## config.mk

```make
export PLATFORM = asap7
export DESIGN_NAME = divide_controller_flat
export DESIGN_NICKNAME = d
export VERILOG_FILES = /design/src/rtl/divide_controller_if.sv /design/src/rtl/divide_controller.sv /design/src/flat_wrapper.sv
export SDC_FILE = /design/constraint.sdc
export NUM_CORES = 1
export LEC_CHECK = 0
export CAP_MARGIN = 10
export CORE_ASPECT_RATIO = 0.7
export CORE_MARGIN = 2
export CORE_UTILIZATION = 55
export CORNER = TC
export CTS_CLUSTER_SIZE = 16
export DETAILED_ROUTE_END_ITERATION = 10
export DONT_BUFFER_PORTS = 1
export PLACE_DENSITY = 0.79
export SETUP_SLACK_MARGIN = 10.0
export SYNTH_ARGS = -nofsm -noshare
export SYNTH_HDL_FRONTEND = slang
export SYNTH_SLANG_ARGS = --single-unit
export TNS_END_PERCENT = 10
```

## constraint.sdc

```tcl
# times in ps, capacitances in fF
create_clock -name clk_i -period 220 [get_ports clk_i]
set_input_delay 11 -clock clk_i [delete_from_list [all_inputs] [get_ports clk_i]]
set_output_delay 11 -clock clk_i [all_outputs]
set_load 0.5 [all_outputs]
```

## src/rtl/divide_controller_if.sv

```systemverilog
// Signal bundle between divide_controller, the operation decoder (start/done)
// and the external (WIDTH+1)-bit remainder shift register.
interface divide_controller_if #(
  parameter int WIDTH = 4
);
  // Handshake: start is sampled only while busy=0. The edge that samples it high
  // latches dividend/divisor and raises busy. done pulses for exactly one cycle
  // when quotient/remainder/div_by_zero are valid. There is no backpressure.
  logic             start;
  logic [WIDTH-1:0] dividend;
  logic [WIDTH-1:0] divisor;
  logic             busy;
  logic             done;
  logic [WIDTH-1:0] quotient;
  logic [WIDTH-1:0] remainder;
  logic             div_by_zero;

  logic [WIDTH:0]   rem_q;
  logic             rem_ld;
  logic             rem_sl;
  logic             rem_sr;
  logic             rem_left_in;
  logic [WIDTH:0]   rem_d;

  modport master (
    output start, dividend, divisor, rem_q,
    input  busy, done, quotient, remainder, div_by_zero,
           rem_ld, rem_sl, rem_sr, rem_left_in, rem_d
  );

  modport slave (
    input  start, dividend, divisor, rem_q,
    output busy, done, quotient, remainder, div_by_zero,
           rem_ld, rem_sl, rem_sr, rem_left_in, rem_d
  );
endinterface

```

## src/rtl/divide_controller.sv

```systemverilog
// Restoring-divider sequencer driving an external remainder shift register.
// Optional macro DIV_ZERO_DETECT_EN: zero divisor short-circuits CLEAR -> DONE.
module divide_controller #(
  parameter int WIDTH = 4
) (
  input  logic                clk_i,
  input  logic                rst_i,
  divide_controller_if.slave  div_if,
  output logic [2:0]          state_o
);

   localparam int CW = (WIDTH > 1) ? $clog2(WIDTH) : 1;
   localparam logic [CW-1:0] LAST_CNT = CW'(WIDTH - 1);

   typedef enum logic [2:0] {
      S_IDLE  = 3'd0,
      S_CLEAR = 3'd1,
      S_SHIFT = 3'd2,
      S_TEST  = 3'd3,
      S_DONE  = 3'd4
   } state_e;

   state_e           state_q, state_d;
   logic [CW-1:0]    cnt_q, cnt_d;
   logic [WIDTH-1:0] dvd_q, dvd_d;
   logic [WIDTH-1:0] dvs_q, dvs_d;
   logic [WIDTH-1:0] quo_q, quo_d;
`ifdef DIV_ZERO_DETECT_EN
   logic             dbz_q, dbz_d;
`endif

   logic             rem_ld;
   logic             rem_sl;
   logic             rem_left_in;
   logic [WIDTH:0]   rem_d;
   logic [WIDTH:0]   dvs_ext;
   logic [WIDTH:0]   rem_diff;
   logic             rem_ge;

   assign dvs_ext  = {1'b0, dvs_q};
   assign rem_ge   = (div_if.rem_q >= dvs_ext);
   assign rem_diff = div_if.rem_q - dvs_ext;

   always_ff @(posedge clk_i) begin
      if (rst_i) begin
         state_q <= S_IDLE;
         cnt_q   <= '0;
         dvd_q   <= '0;
         dvs_q   <= '0;
         quo_q   <= '0;
`ifdef DIV_ZERO_DETECT_EN
         dbz_q   <= 1'b0;
`endif
      end else begin
         state_q <= state_d;
         cnt_q   <= cnt_d;
         dvd_q   <= dvd_d;
         dvs_q   <= dvs_d;
         quo_q   <= quo_d;
`ifdef DIV_ZERO_DETECT_EN
         dbz_q   <= dbz_d;
`endif
      end
   end

   always_comb begin
      state_d     = state_q;
      cnt_d       = cnt_q;
      dvd_d       = dvd_q;
      dvs_d       = dvs_q;
      quo_d       = quo_q;
`ifdef DIV_ZERO_DETECT_EN
      dbz_d       = dbz_q;
`endif
      rem_ld      = 1'b0;
      rem_sl      = 1'b0;
      rem_left_in = 1'b0;
      rem_d       = '0;

      case (state_q)
         S_IDLE: begin
            if (div_if.start) begin
               dvd_d   = div_if.dividend;
               dvs_d   = div_if.divisor;
               quo_d   = '0;
               cnt_d   = '0;
`ifdef DIV_ZERO_DETECT_EN
               dbz_d   = 1'b0;
`endif
               state_d = S_CLEAR;
            end
         end

         S_CLEAR: begin
            rem_ld  = 1'b1;
            state_d = S_SHIFT;
`ifdef DIV_ZERO_DETECT_EN
            // Load the dividend straight in as the remainder and skip the loop.
            if (dvs_q == '0) begin
               rem_d   = {1'b0, dvd_q};
               quo_d   = '1;
               dbz_d   = 1'b1;
               state_d = S_DONE;
            end
`endif
         end

         S_SHIFT: begin
            rem_sl      = 1'b1;
            rem_left_in = dvd_q[WIDTH-1];
            dvd_d       = {dvd_q[WIDTH-2:0], 1'b0};
            state_d     = S_TEST;
         end

         S_TEST: begin
            // Restore is implicit: on a failed compare the register just holds.
            if (rem_ge) begin
               rem_ld = 1'b1;
               rem_d  = rem_diff;
            end
            quo_d = {quo_q[WIDTH-2:0], rem_ge};
            if (cnt_q == LAST_CNT) begin
               state_d = S_DONE;
            end else begin
               cnt_d   = cnt_q + CW'(1);
               state_d = S_SHIFT;
            end
         end

         S_DONE: begin
            state_d = S_IDLE;
         end

         default: begin
            state_d = S_IDLE;
         end
      endcase
   end

   assign div_if.rem_ld      = rem_ld;
   assign div_if.rem_sl      = rem_sl;
   assign div_if.rem_sr      = 1'b0;
   assign div_if.rem_left_in = rem_left_in;
   assign div_if.rem_d       = rem_d;
   assign div_if.busy        = (state_q != S_IDLE);
   assign div_if.done        = (state_q == S_DONE);
   assign div_if.quotient    = quo_q;
   assign div_if.remainder   = div_if.rem_q[WIDTH-1:0];
`ifdef DIV_ZERO_DETECT_EN
   assign div_if.div_by_zero = dbz_q;
`else
   assign div_if.div_by_zero = 1'b0;
`endif
   assign state_o            = state_q;

endmodule

```

## src/flat_wrapper.sv

```systemverilog
// flat-port wrapper written by rule: the top's interface ports become plain ports
module divide_controller_flat 
#(
  parameter int WIDTH = 4
)
  (clk_i, rst_i, state_o, div_if_start, div_if_dividend, div_if_divisor, div_if_rem_q, div_if_busy, div_if_done, div_if_quotient, div_if_remainder, div_if_div_by_zero, div_if_rem_ld, div_if_rem_sl, div_if_rem_sr, div_if_rem_left_in, div_if_rem_d);
  divide_controller_if #(.WIDTH(WIDTH)) div_if_i ();
  input  logic clk_i;
  input  logic rst_i;
  output logic [2:0] state_o;
  input wire logic [$bits(div_if_i.start)-1:0] div_if_start;
  input wire logic [$bits(div_if_i.dividend)-1:0] div_if_dividend;
  input wire logic [$bits(div_if_i.divisor)-1:0] div_if_divisor;
  input wire logic [$bits(div_if_i.rem_q)-1:0] div_if_rem_q;
  output wire logic [$bits(div_if_i.busy)-1:0] div_if_busy;
  output wire logic [$bits(div_if_i.done)-1:0] div_if_done;
  output wire logic [$bits(div_if_i.quotient)-1:0] div_if_quotient;
  output wire logic [$bits(div_if_i.remainder)-1:0] div_if_remainder;
  output wire logic [$bits(div_if_i.div_by_zero)-1:0] div_if_div_by_zero;
  output wire logic [$bits(div_if_i.rem_ld)-1:0] div_if_rem_ld;
  output wire logic [$bits(div_if_i.rem_sl)-1:0] div_if_rem_sl;
  output wire logic [$bits(div_if_i.rem_sr)-1:0] div_if_rem_sr;
  output wire logic [$bits(div_if_i.rem_left_in)-1:0] div_if_rem_left_in;
  output wire logic [$bits(div_if_i.rem_d)-1:0] div_if_rem_d;
  assign div_if_i.start = div_if_start;
  assign div_if_i.dividend = div_if_dividend;
  assign div_if_i.divisor = div_if_divisor;
  assign div_if_i.rem_q = div_if_rem_q;
  assign div_if_busy = div_if_i.busy;
  assign div_if_done = div_if_i.done;
  assign div_if_quotient = div_if_i.quotient;
  assign div_if_remainder = div_if_i.remainder;
  assign div_if_div_by_zero = div_if_i.div_by_zero;
  assign div_if_rem_ld = div_if_i.rem_ld;
  assign div_if_rem_sl = div_if_i.rem_sl;
  assign div_if_rem_sr = div_if_i.rem_sr;
  assign div_if_rem_left_in = div_if_i.rem_left_in;
  assign div_if_rem_d = div_if_i.rem_d;
  divide_controller #(.WIDTH(WIDTH)) u_core (.clk_i(clk_i), .rst_i(rst_i), .div_if(div_if_i), .state_o(state_o));
endmodule
```

After elaboration in Yosys (flattened, before gate mapping)
Index checks and enable logic that the tools add are counted.
Widths: inputs -> output; s select.

storage, ports and cells
  bits in registers = 17
  bits in latches = 0
  memory bits (writable) = 0
  bits in read-only memories = 0
  input port bits = 16
  output and inout bits = 23
  logic and storage cells = 39
  memories kept = 0

operators by class
  add/subtract/negate cells = 2
  multiply operators = 0
  div/mod/pow operators = 0
  $lt $le $gt $ge = 1
  equal/unequal tests = 7
  shifts and indexed selects = 0
  mux-type cells = 16
  bitwise operators = 0
  reduce and logical (&&, ||, !) cells = 8

operator list
  kind                 count
  $pmux 4 s2           2
  $pmux 3 s4           1
  $mux 5               2
  $mux 4               2
  $eq 3x2->1 const B   2
  $mux 3               2
  $reduce_and 2->1     3
  $ge 5x4->1           1
  $sub 5x4->5          1
  $mux 2               2
  $ne 2x2->1 const B   2
  $pmux 2 s2           1
  $reduce_bool 2->1    2
  $eq 3x1->1 const B   1
  $eq 3x3->1 const B   1
  $logic_not 3->1      1
  $mux 1               3
  $reduce_and 3->1     1
  $reduce_bool 3->1    1
  $add 2x1->2 const B  1
  $eq 2x2->1 const B   1
  $pmux 1 s2           1

Longest topological paths before layout
Gate-level depths: netlist of the first run.

  word-level depth = 3
  mapped depth = 6
  depth with buffers taken out = 6

Worst setup path before layout of the first run
OpenSTA, ideal clock, no wires.

  kind = reg2reg
  start point = reg u_core.dvs_q[0]
  end point = reg u_core.quo_q[0] (netlist: u_core.div_if.quotient[0])
  setup time = 18.1 ps
  arrival time = 230.8 ps
  data required time = 201.9 ps
  setup slack = -28.8 ps
  cell stages (with the launch flop) = 7
  buffers on the path = 0
  period minus slack after synthesis = 248.8 ps
  cells stage by stage = DFFHQNx1 -> NOR2x1 -> FAx1 -> MAJx2 -> AO21x1 -> AO32x1 -> OA21x2

between the ends
  longest elaborated chain between the ends = 2

RTL lines
  what                      line                     source
  start: declaration        divide_controller.sv:26  logic [WIDTH-1:0] dvs_q, dvs_d;
  start signal: assignment  divide_controller.sv:58  dvs_q <= dvs_d;
  $ge 5x4->1                divide_controller.sv:41  assign rem_ge = (div_if.rem_q >= dvs_ext);
  $pmux 4 s2                divide_controller.sv:80  case (state_q)
  end signal: assignment    divide_controller.sv:59  quo_q <= quo_d;
  end: declaration          divide_controller.sv:27  logic [WIDTH-1:0] quo_q, quo_d;

Every way passes these cells.
A chain may end at the register's enable or synchronous reset.

Worst setup path in the final report of the first run
  start point = reg u_core.dvs_q[0]
  end point = out div_if_rem_ld

between the ends
  longest elaborated chain between the ends = 3

RTL lines
  what              line                      source
  $ge 5x4->1        divide_controller.sv:41
  $mux 1            divide_controller.sv:117  if (rem_ge) begin
  $pmux 1 s2        divide_controller.sv:80
  end: declaration  flat_wrapper.sv:20        output wire logic [$bits(div_if_i.rem_ld)-1:0] div_if_rem_ld;

Every way passes these cells.

==> results of run 1 <==
[power by group through the flow]
stage / registers [W] / clock network, W / logic (W)
final: 0.000104 / 0.0000911 / 0.0000646
after global routing: 0.000105 / 0.0000946 / 0.0000678
after CTS: 0.000104 / 0.0000918 / 0.0000626
after detailed placement: 0.000108 / 0 / 0.0000559
after global placement: 0.000108 / 0 / 0.0000550
after floorplan: 0.000107 / 0 / 0.0000478
[timing repair]
action                                  CTS  global route
endpoints found under the setup margin   20            24
hold buffers                             13             0
pin swaps                                 5             4
setup buffers                             1             1
endpoints found under the hold margin    13             0
gates resized for setup                   5             3
[cell type report]
| type | count | share of cell area |
|---|---|---|
| tap | 30 | 0.0464 |
| sequential | 17 | 0.264 |
| multi-input combinational | 80 | 0.459 |
| clock buffer | 4 | 0.0348 |
| timing repair buffer | 30 | 0.145 |
| tie | 2 | 0.00464 |
| inverter | 20 | 0.0472 |
[cell families (layout without fill, tap and decap cells)]
group	count (synthesis)	count (layout)	share of synthesized area
buffers and inverters	31	54	0.116
XOR/XNOR	3	3	0.0313
flip-flops	17	17	0.323
adder cells (fa/ha/maj)	2	2	0.0218
other	1	2	0.00285
AO/OA/AOI/OAI	32	32	0.236
AND/OR/NAND/NOR	43	43	0.270
[per-layer routing]
layer / up-vias / part of all wire / GRT usage
M4: 24 / 0.12 / 0.0304
M2: 576 / 0.41 / 0.107
M7: - / 0 / 0
M1: 471 / - / -
M6: 0 / 0 / 0
M5: 0 / 0.059 / 0.0174
M3: 74 / 0.41 / 0.0873
[registers in the layout (all words and copies together) (netlist names)]
name and flops:
u_core.div_if.quotient 4, u_core.state_o 3, u_core.dvs_q 4, u_core.dvd_q 4, u_core.cnt_q 2
[cell usage in the layout (no fill, tap or decap), types with 2 or more instances in the layout]
master and count:
INVx1 19, BUFx2 16, DFFHQNx1 16, BUFx3 14, OA211x2 11, OA21x2 10, NAND2x1 9, AND3x1 9
AND2x2 7, NOR2x1 5, AO21x1 4, XNOR2x2 3, OR2x2 3, NOR2x2 2, OR4x1 2, AOI211x1 2
AO32x1 2, TIELOx1 2, BUFx6f 2
[stage by stage]
stage	setup TNS [ps]	worst slack [ps]
global placement	-92.9	-20.2
global route	-602	-90.0
detailed placement	-135	-27.5
finish	-468	-78.1
CTS	-466	-79.2
floorplan	-124	-28.8
[path summary, 6_finish.rpt]
kind,startpoint,to,slack (ps),cells after the start
worst min register to register,u_core.cnt_q[1],u_core.cnt_q[0],66,1
worst max-delay path,u_core.dvs_q[0],div_if_rem_ld,-78,6
worst max register to register,u_core.dvs_q[0],u_core.div_if.quotient[0],-41,7
worst min-delay path,div_if_start,u_core.state_o[0],5,4
[worst max-delay path: stages (launching register included)]
cell,delay [ps]
DFFHQNx1,61
NOR2x1,22
FAx1,28
MAJx2,35
AO21x1,24
AO32x1,42
OR2x2,28
==> results.py, run 1 <==
metrics = {
    "run_status": {
        "status": "complete, but fails checks",
        "violations": "setup timing",
    },
    "placement": {
        "placedCellCount": 164,
        "port_buffers": 0,
        "dpl_cell_area_sq_um": 16.7,
        "dp_hpwl_microns": 270,
        "gp_congestion": 0.521,
    },
    "logic_synthesis": {
        "synthCells": 129,
        "synth_top_flop_cell": "DFFHQNx1",
        "yosysMostFrequentCell": "INVx1",
        "synth_cell_type_count": 29,
        "synthTopCellsByCount": "20 x INVx1, 17 x DFFHQNx1, 11 x OA211x2",
        "synth_largest_area_cell": "DFFHQNx1",
        "synth_top_area_frac": 0.323,
        "synth.yosys.seq_area_share": 0.323,
        "synthTopCellsByArea": "DFFHQNx1 32%, OA211x2 8.4%, OA21x2 6.6%",
        "async_reset_ff_frac": 0,
        "synth_area_sq_um": 15.4,
        "avgSynthCellArea_sq_um": 0.119,
        "yosysWarnings": 1,
        "ys_ff_latch": 17,
    },
    "layout": {
        "finish.instance_area_sq_um": 18.9,
        "post-route-util": 0.750,
        "multiInputGateArea_sq_um": 8.65,
        "num_antenna_cells": 0,
        "syn2layout_area_growth_pct": 22.8,
        "fillCellCount": 130,
        "seq_area_sq_um": 4.97,
        "nNetsFinal": 171,
        "final-instance-count-excl-fill": 183,
        "drive_gt1_frac": 0.510,
    },
    "critical_path": {
        "critPathKind": "flip-flop to output port",
        "arrival_ps": 287,
        "end_kind": "output port",
        "cp_max_fo": 5,
        "crit_path_start_kind": "flip-flop",
        "critical_path_required_ps": 209,
    },
    "clock_network": {
        "tritoncts": "done",
        "htree_levels": 1,
        "clk_latency_ps": 47,
        "cts_buffer_depth": 2,
        "clockRootBuffer": "BUFx2",
        "cts_buffers": 3,
        "clk_pin_slew_worst_paths_ps": 34,
        "cts_sinks": 17,
    },
    "routing": {
        "drc_errors": 0,
        "wl_microns": 341,
        "drtIter0Drc": 35,
        "via_count": 1145,
        "viasPerCell": 6.26,
        "firstDrtPassIters": 3,
        "wl_m4_microns": 41,
        "wl_per_cell_microns": 1.86,
        "wl_m3_microns": 139,
        "ant_nets": 0,
        "m2Wirelength_microns": 139,
    },
    "timing": {
        "setup_violations": 12,
        "finClkSkew_ps": 4.54,
        "hold_violations": 0,
        "tightest_slew_ps": 84.4,
        "relSlewSlack": 0.736,
        "layout_setup_ws_ps": -78.1,
        "period_needed_ps": 298,
        "timing.fmax_mhz": 3350,
        "slew_viol_final": 0,
        "timing.hold.ws_ps": 4.50,
        "final.period_utilization": 1.35,
        "rsz0062_at_grt": "true",
    },
    "power": {
        "p_clk_frac": 0.350,
        "p_leak_nw": 17.6,
        "cellPowerDensity_nw_per_um2": 13800,
        "seq_power_share": 0.401,
        "max-vdd-ir-drop_mv": 3.80,
        "power.total_w": 0.000260,
        "swShare": 0.250,
        "p_sw_w": 0.0000650,
        "internal_power_w": 0.000195,
        "combinationalPowerShare": 0.249,
    },
    "floorplan": {
        "start_util": 0.610,
        "row_count": 15,
        "ios": 39,
        "die_width_microns": 10.3,
        "die_area_sq_um": 86.8,
        "die_h_microns": 8.42,
        "core_sq_um": 25.2,
    },
    "run": {
        "drv_cap": 0,
    },
    "global_routing": {
        "grt_pass1_wl_microns": 551,
        "grt_start_max_net_pins": 15,
        "grt_pass1_vias": 1109,
        "grtUsageTotal": 0.0495,
        "grt_overflow_total": 0,
    },
    "hold_path": {
        "hold_path.class": "input port to flip-flop",
    },
}
Note: power is estimated with default switching activity, not from simulation.
==> run 2, diff against run 1 <==
--- a/config.mk
+++ b/config.mk
@@ -14,7 +14,7 @@
 export DETAILED_ROUTE_END_ITERATION = 10
 export DONT_BUFFER_PORTS = 1
 export PLACE_DENSITY = 0.79
-export SETUP_SLACK_MARGIN = 10.0
+export SETUP_SLACK_MARGIN = 40.0
 export SYNTH_ARGS = -nofsm -noshare
 export SYNTH_HDL_FRONTEND = slang
 export SYNTH_SLANG_ARGS = --single-unit
==> run 2 against run 1 <==
  * The run still ends with setup timing unresolved
  * Power rose by 0.14%
  * Wire length grew 0.59%
  * Combinational power is essentially flat
  * Critical path depth stayed put
  * Register-to-register slack barely moved
  * Clock skew is 0.066 ps lower
==> results.py, run 2 (synthesis results as in run 1) <==
metrics = {
    "run_status": {
        "status": "complete, but fails checks",
        "violations": "setup timing",
    },
    "clock_network": {
        "clockRootBuffer": "BUFx2",
        "cts_buffers": 3,
        "tritoncts": "done",
        "htree_levels": 1,
        "cts_sinks": 17,
        "clk_pin_slew_worst_paths_ps": 34,
        "cts_buffer_depth": 2,
        "clk_latency_ps": 47,
    },
    "power": {
        "p_leak_nw": 17.8,
        "max-vdd-ir-drop_mv": 3.83,
        "p_clk_frac": 0.350,
        "p_sw_w": 0.0000653,
        "swShare": 0.251,
        "seq_power_share": 0.400,
        "internal_power_w": 0.000195,
        "combinationalPowerShare": 0.249,
        "cellPowerDensity_nw_per_um2": 13700,
    },
    "timing": {
        "tightest_slew_ps": 83.5,
        "hold_violations": 0,
        "setup_violations": 12,
        "relSlewSlack": 0.739,
        "period_needed_ps": 298,
        "final.period_utilization": 1.36,
        "timing.fmax_mhz": 3350,
        "slew_viol_final": 0,
        "rsz0062_at_grt": "true",
        "layout_setup_ws_ps": -78.3,
        "finClkSkew_ps": 4.47,
        "timing.hold.ws_ps": 4.99,
        "setup_tns_ps": -473,
    },
    "placement": {
        "gp_congestion": 0.521,
        "port_buffers": 0,
        "placedCellCount": 164,
        "dpl_worst_slack_ps": -27.5,
        "dp_hpwl_microns": 270,
    },
    "critical_path": {
        "crit_chain": "NOR2x1 -> FAx1 -> MAJx2 -> AO21x1 -> AO32x1 -> OR2x2",
        "path_depth": 6,
        "r2r_start": "u_core.dvs_q[0]",
        "cp-startpoint": "u_core.dvs_q[0]",
        "arrival_ps": 287,
        "critical_path_required_ps": 209,
        "r2r-end": "u_core.div_if.quotient[0]",
        "crit_path_start_kind": "flip-flop",
        "worstRegToRegCells": 7,
        "cp_max_fo": 5,
        "reg2reg_slack_ps": -42,
        "crit_family": "compound AO/OA/AOI/OAI gates",
        "cp_slowest_cell": "DFFHQNx1",
        "crit_buf_inv": 0,
        "critPathKind": "flip-flop to output port",
        "end_kind": "output port",
        "cp_slowest_stage_delay_ps": 61,
    },
    "routing": {
        "via_count": 1168,
        "wl_per_cell_microns": 1.87,
        "wl_m4_microns": 42,
        "m2Wirelength_microns": 140,
        "wl_microns": 343,
        "drtIter0Drc": 33,
        "wl_m3_microns": 140,
        "firstDrtPassIters": 3,
        "drc_errors": 0,
        "viasPerCell": 6.38,
        "ant_nets": 0,
    },
    "floorplan": {
        "die_h_microns": 8.42,
        "core_sq_um": 25.2,
        "start_util": 0.610,
        "row_count": 15,
        "die_width_microns": 10.3,
        "die_area_sq_um": 86.8,
        "ios": 39,
    },
    "global_routing": {
        "grtUsageTotal": 0.0494,
        "grt_use_m2": 0.107,
        "grt_use_m3": 0.0870,
        "grt_pass1_wl_microns": 551,
        "grt_pass1_vias": 1107,
        "grt_overflow_total": 0,
        "use_m4": 0.0304,
        "gr-max-usage-layer": "M2",
        "grt_start_max_net_pins": 15,
    },
    "run": {
        "drv_cap": 0,
    },
    "hold_path": {
        "hold_path.class": "input port to flip-flop",
        "min-delay-start": "div_if_start",
        "holdPathStages": 4,
        "hold_path_end": "u_core.state_o[0]",
    },
    "layout": {
        "post-route-util": 0.753,
        "final_common_cell": "INVx1",
        "nNetsFinal": 171,
        "drive_gt1_frac": 0.529,
        "layout_common_cells": "17 x INVx1, 16 x BUFx2, 16 x DFFHQNx1, 14 x BUFx3, 11 x OA211x2",
        "fillCellCount": 128,
        "syn2layout_area_growth_pct": 23.4,
        "num_antenna_cells": 0,
        "final-instance-count-excl-fill": 183,
    },
}
==> run 2: worst max-delay path by stage <==
stage | slack [ps] | to
2_1_floorplan | -29 | u_core.div_if.quotient[0]
3_3_place_gp | -20 | div_if_rem_ld
3_5_place_dp | -27 | div_if_rem_ld
4_1_cts | -79 | div_if_rem_ld
5_1_grt | -90 | div_if_rem_ld
6_report | -78 | div_if_rem_ld
==> run 2: metal layers <==
metal / vias to the layer above / part of all wire
M2: 591 / 0.41
M4: 24 / 0.12
M6: 0 / 0
M3: 82 / 0.41
M7: - / 0
M5: 0 / 0.058
M1: 471 / -
==> run 2: repair_timing <==
action                                  4_1_cts  5_1_grt
cloned                                        0        0
hold buffers                                 13        0
endpoints found under the hold margin        13        0
pin swaps                                    10        5
resized for setup                             7        4
endpoints found under the setup margin       29       30
setup buffers                                 1        1
==> run 2: power by group through the flow <==
stage          sequential, W  combinational, W   clock, W
6_report            0.000104         0.0000649  0.0000912
5_1_grt             0.000105         0.0000681  0.0000946
4_1_cts             0.000104         0.0000629  0.0000918
3_5_place_dp        0.000108         0.0000559          0
3_3_place_gp        0.000108         0.0000550          0
2_1_floorplan       0.000107         0.0000478          0
==> run 2: final cells by class <==
class                      instances  area, sq um  area share
multi-input combinational         80         8.70       0.460
sequential                        17         4.97       0.263
timing repair buffer              30         2.73       0.144
inverter                          20        0.919      0.0485
tap                               30        0.875      0.0462
clock buffer                       4        0.656      0.0346
tie                                2       0.0875     0.00462
==> run 2: worst min-delay path, delay by kind of cell <==
family,cells,cell delay (ps)
AOI/OAI and AO/OA,1,27
buffers and inverters,2,24
and+or+nand+nor,1,8
==> run 2: metrics by stage <==
step	area, sq um	total power, W
finish	18.9	0.000260
global route	18.9	0.000267
CTS	18.6	0.000259
detailed placement	16.7	0.000164
global placement	16.7	0.000163
floorplan	15.4	0.000155
==> run 3, diff against run 2 <==
--- a/config.mk
+++ b/config.mk
@@ -15,6 +15,7 @@
 export DONT_BUFFER_PORTS = 1
 export PLACE_DENSITY = 0.79
 export SETUP_SLACK_MARGIN = 40.0
+export SKIP_CTS_REPAIR_TIMING = 1
 export SYNTH_ARGS = -nofsm -noshare
 export SYNTH_HDL_FRONTEND = slang
 export SYNTH_SLANG_ARGS = --single-unit
==> run 3 against run 2 <==
  * The run still ends with setup timing unresolved
  * Non-clock buffer count is 2 lower
  * Critical endpoint unchanged
  * Cell area is 0.92% lower
  * Cell count is 1.1% lower
  * Utilization is 0.70 points lower
  * Highest routed layer unchanged
  * Via count is 2.5% lower
==> results.py, run 3 (synthesis results as in run 1) <==
metrics = {
    "timing": {
        "finClkSkew_ps": 4.39,
        "setup_violations": 12,
        "slew_viol_final": 0,
        "hold_violations": 0,
        "tightest_slew_ps": 83.9,
        "layout_setup_ws_ps": -76.8,
        "period_needed_ps": 297,
        "relSlewSlack": 0.738,
        "rsz0062_at_grt": "true",
        "timing.fmax_mhz": 3370,
        "final.period_utilization": 1.35,
        "timing.hold.ws_ps": 0.826,
    },
    "routing": {
        "ant_nets": 0,
        "firstDrtPassIters": 3,
        "drtIter0Drc": 42,
        "wl_microns": 333,
        "viasPerCell": 6.29,
        "wl_per_cell_microns": 1.84,
        "drc_errors": 0,
        "via_count": 1139,
    },
    "critical_path": {
        "arrival_ps": 286,
        "cp_slowest_stage_delay_ps": 61,
        "cp_max_fo": 5,
        "crit_family": "compound AO/OA/AOI/OAI gates",
        "crit_chain": "NOR2x1 -> FAx1 -> MAJx2 -> AO21x1 -> AO32x1 -> OR2x2",
        "critPathKind": "flip-flop to output port",
        "crit_path_start_kind": "flip-flop",
        "crit_buf_inv": 0,
        "end_kind": "output port",
        "cp_slowest_cell": "DFFHQNx1",
        "critical_path_required_ps": 209,
    },
    "layout": {
        "fillCellCount": 136,
        "nNetsFinal": 169,
        "layout_common_cells": "18 x INVx1, 16 x DFFHQNx1, 15 x BUFx2, 13 x BUFx3, 11 x OA211x2",
        "final_common_cell": "INVx1",
        "syn2layout_area_growth_pct": 22.2,
        "final-instance-count-excl-fill": 181,
        "num_antenna_cells": 0,
        "drive_gt1_frac": 0.517,
    },
    "placement": {
        "placedCellCount": 164,
        "gp_congestion": 0.521,
        "dp_hpwl_microns": 270,
        "port_buffers": 0,
    },
    "power": {
        "max-vdd-ir-drop_mv": 3.86,
        "cellPowerDensity_nw_per_um2": 13800,
        "p_leak_nw": 17.5,
    },
    "hold_path": {
        "hold_path.class": "input port to flip-flop",
    },
    "global_routing": {
        "gr-max-usage-layer": "M2",
        "grt_start_max_net_pins": 15,
        "grt_use_m3": 0.0836,
        "grt_use_m2": 0.0994,
        "grt_pass1_wl_microns": 526,
        "grt_overflow_total": 0,
        "use_m4": 0.0331,
        "grt_pass1_vias": 1058,
        "grtUsageTotal": 0.0473,
    },
    "clock_network": {
        "clk_latency_ps": 47,
        "clockRootBuffer": "BUFx2",
        "cts_buffers": 3,
        "htree_levels": 1,
        "cts_buffer_depth": 2,
        "cts_sinks": 17,
        "tritoncts": "done",
        "clk_pin_slew_worst_paths_ps": 34,
    },
    "floorplan": {
        "row_count": 15,
        "start_util": 0.610,
        "core_sq_um": 25.2,
        "die_h_microns": 8.42,
        "die_area_sq_um": 86.8,
        "ios": 39,
        "die_width_microns": 10.3,
    },
    "run_status": {
        "violations": "setup timing",
        "status": "complete, but fails checks",
    },
    "run": {
        "drv_cap": 0,
    },
}
==> run 3: cell count changes in the layout (fill, tap and decap cells not counted), sizes merged <==
| cell | before | now |
|---|---|---|
| BUF | 34 | 32 |
==> run 3: per-layer routing <==
layer  wire length, microns  vias up  share of wire
M2                      136      571           0.41
M6                        0        0              0
M4                       42       23           0.13
M3                      133       78           0.40
M1                        -      467              -
M7                        0        -              0
M5                       20        0          0.060
==> run 3: layout make-up <==
| class | count | area [sq um] | share of cell area |
|---|---|---|---|
| clock buffers | 4 | 0.656 | 0.0350 |
| tie cells | 2 | 0.0875 | 0.00466 |
| flip-flops and latches | 17 | 4.97 | 0.265 |
| multi-input cells | 80 | 8.70 | 0.464 |
| repair buffers | 28 | 2.57 | 0.137 |
| inverters | 20 | 0.904 | 0.0482 |
| well taps | 30 | 0.875 | 0.0466 |
==> run 3: metrics by stage <==
| step | instance area [sq um] | setup TNS [ps] | utilization | worst slack [ps] | total power [W] |
|---|---|---|---|---|---|
| 6_report | 18.8 | -462 | 0.746 | -76.8 | 0.000259 |
| 5_1_grt | 18.8 | -604 | 0.746 | -89.9 | 0.000266 |
| 4_1_cts | 17.4 | -512 | 0.692 | -84.1 | 0.000252 |
| 3_5_place_dp | 16.7 | -135 | 0.666 | -27.5 | 0.000164 |
| 3_3_place_gp | 16.7 | -92.9 | 0.666 | -20.2 | 0.000163 |
| 2_1_floorplan | 15.4 | -124 | - | -28.8 | 0.000155 |
==> run 3: final timing paths <==
check,start,end,slack (ps),cells past startpoint
max,u_core.dvs_q[0],div_if_rem_ld,-77,6
min,rst_i,u_core.state_o[1],0.8,2
max reg2reg,u_core.dvs_q[0],u_core.div_if.quotient[0],-40,7
min reg2reg,u_core.cnt_q[1],u_core.cnt_q[0],67,1
==> run 3: power breakdown <==
| group | internal (W) | leakage, nW | total (W) | switching [W] |
|---|---|---|---|---|
| sequential | 0.0000984 | 3.85 | 0.000104 | 0.00000601 |
| combinational | 0.0000367 | 12.7 | 0.0000634 | 0.0000267 |
| clock | 0.0000591 | 0.921 | 0.0000912 | 0.0000321 |
| total | 0.000194 | 17.5 | 0.000259 | 0.0000648 |
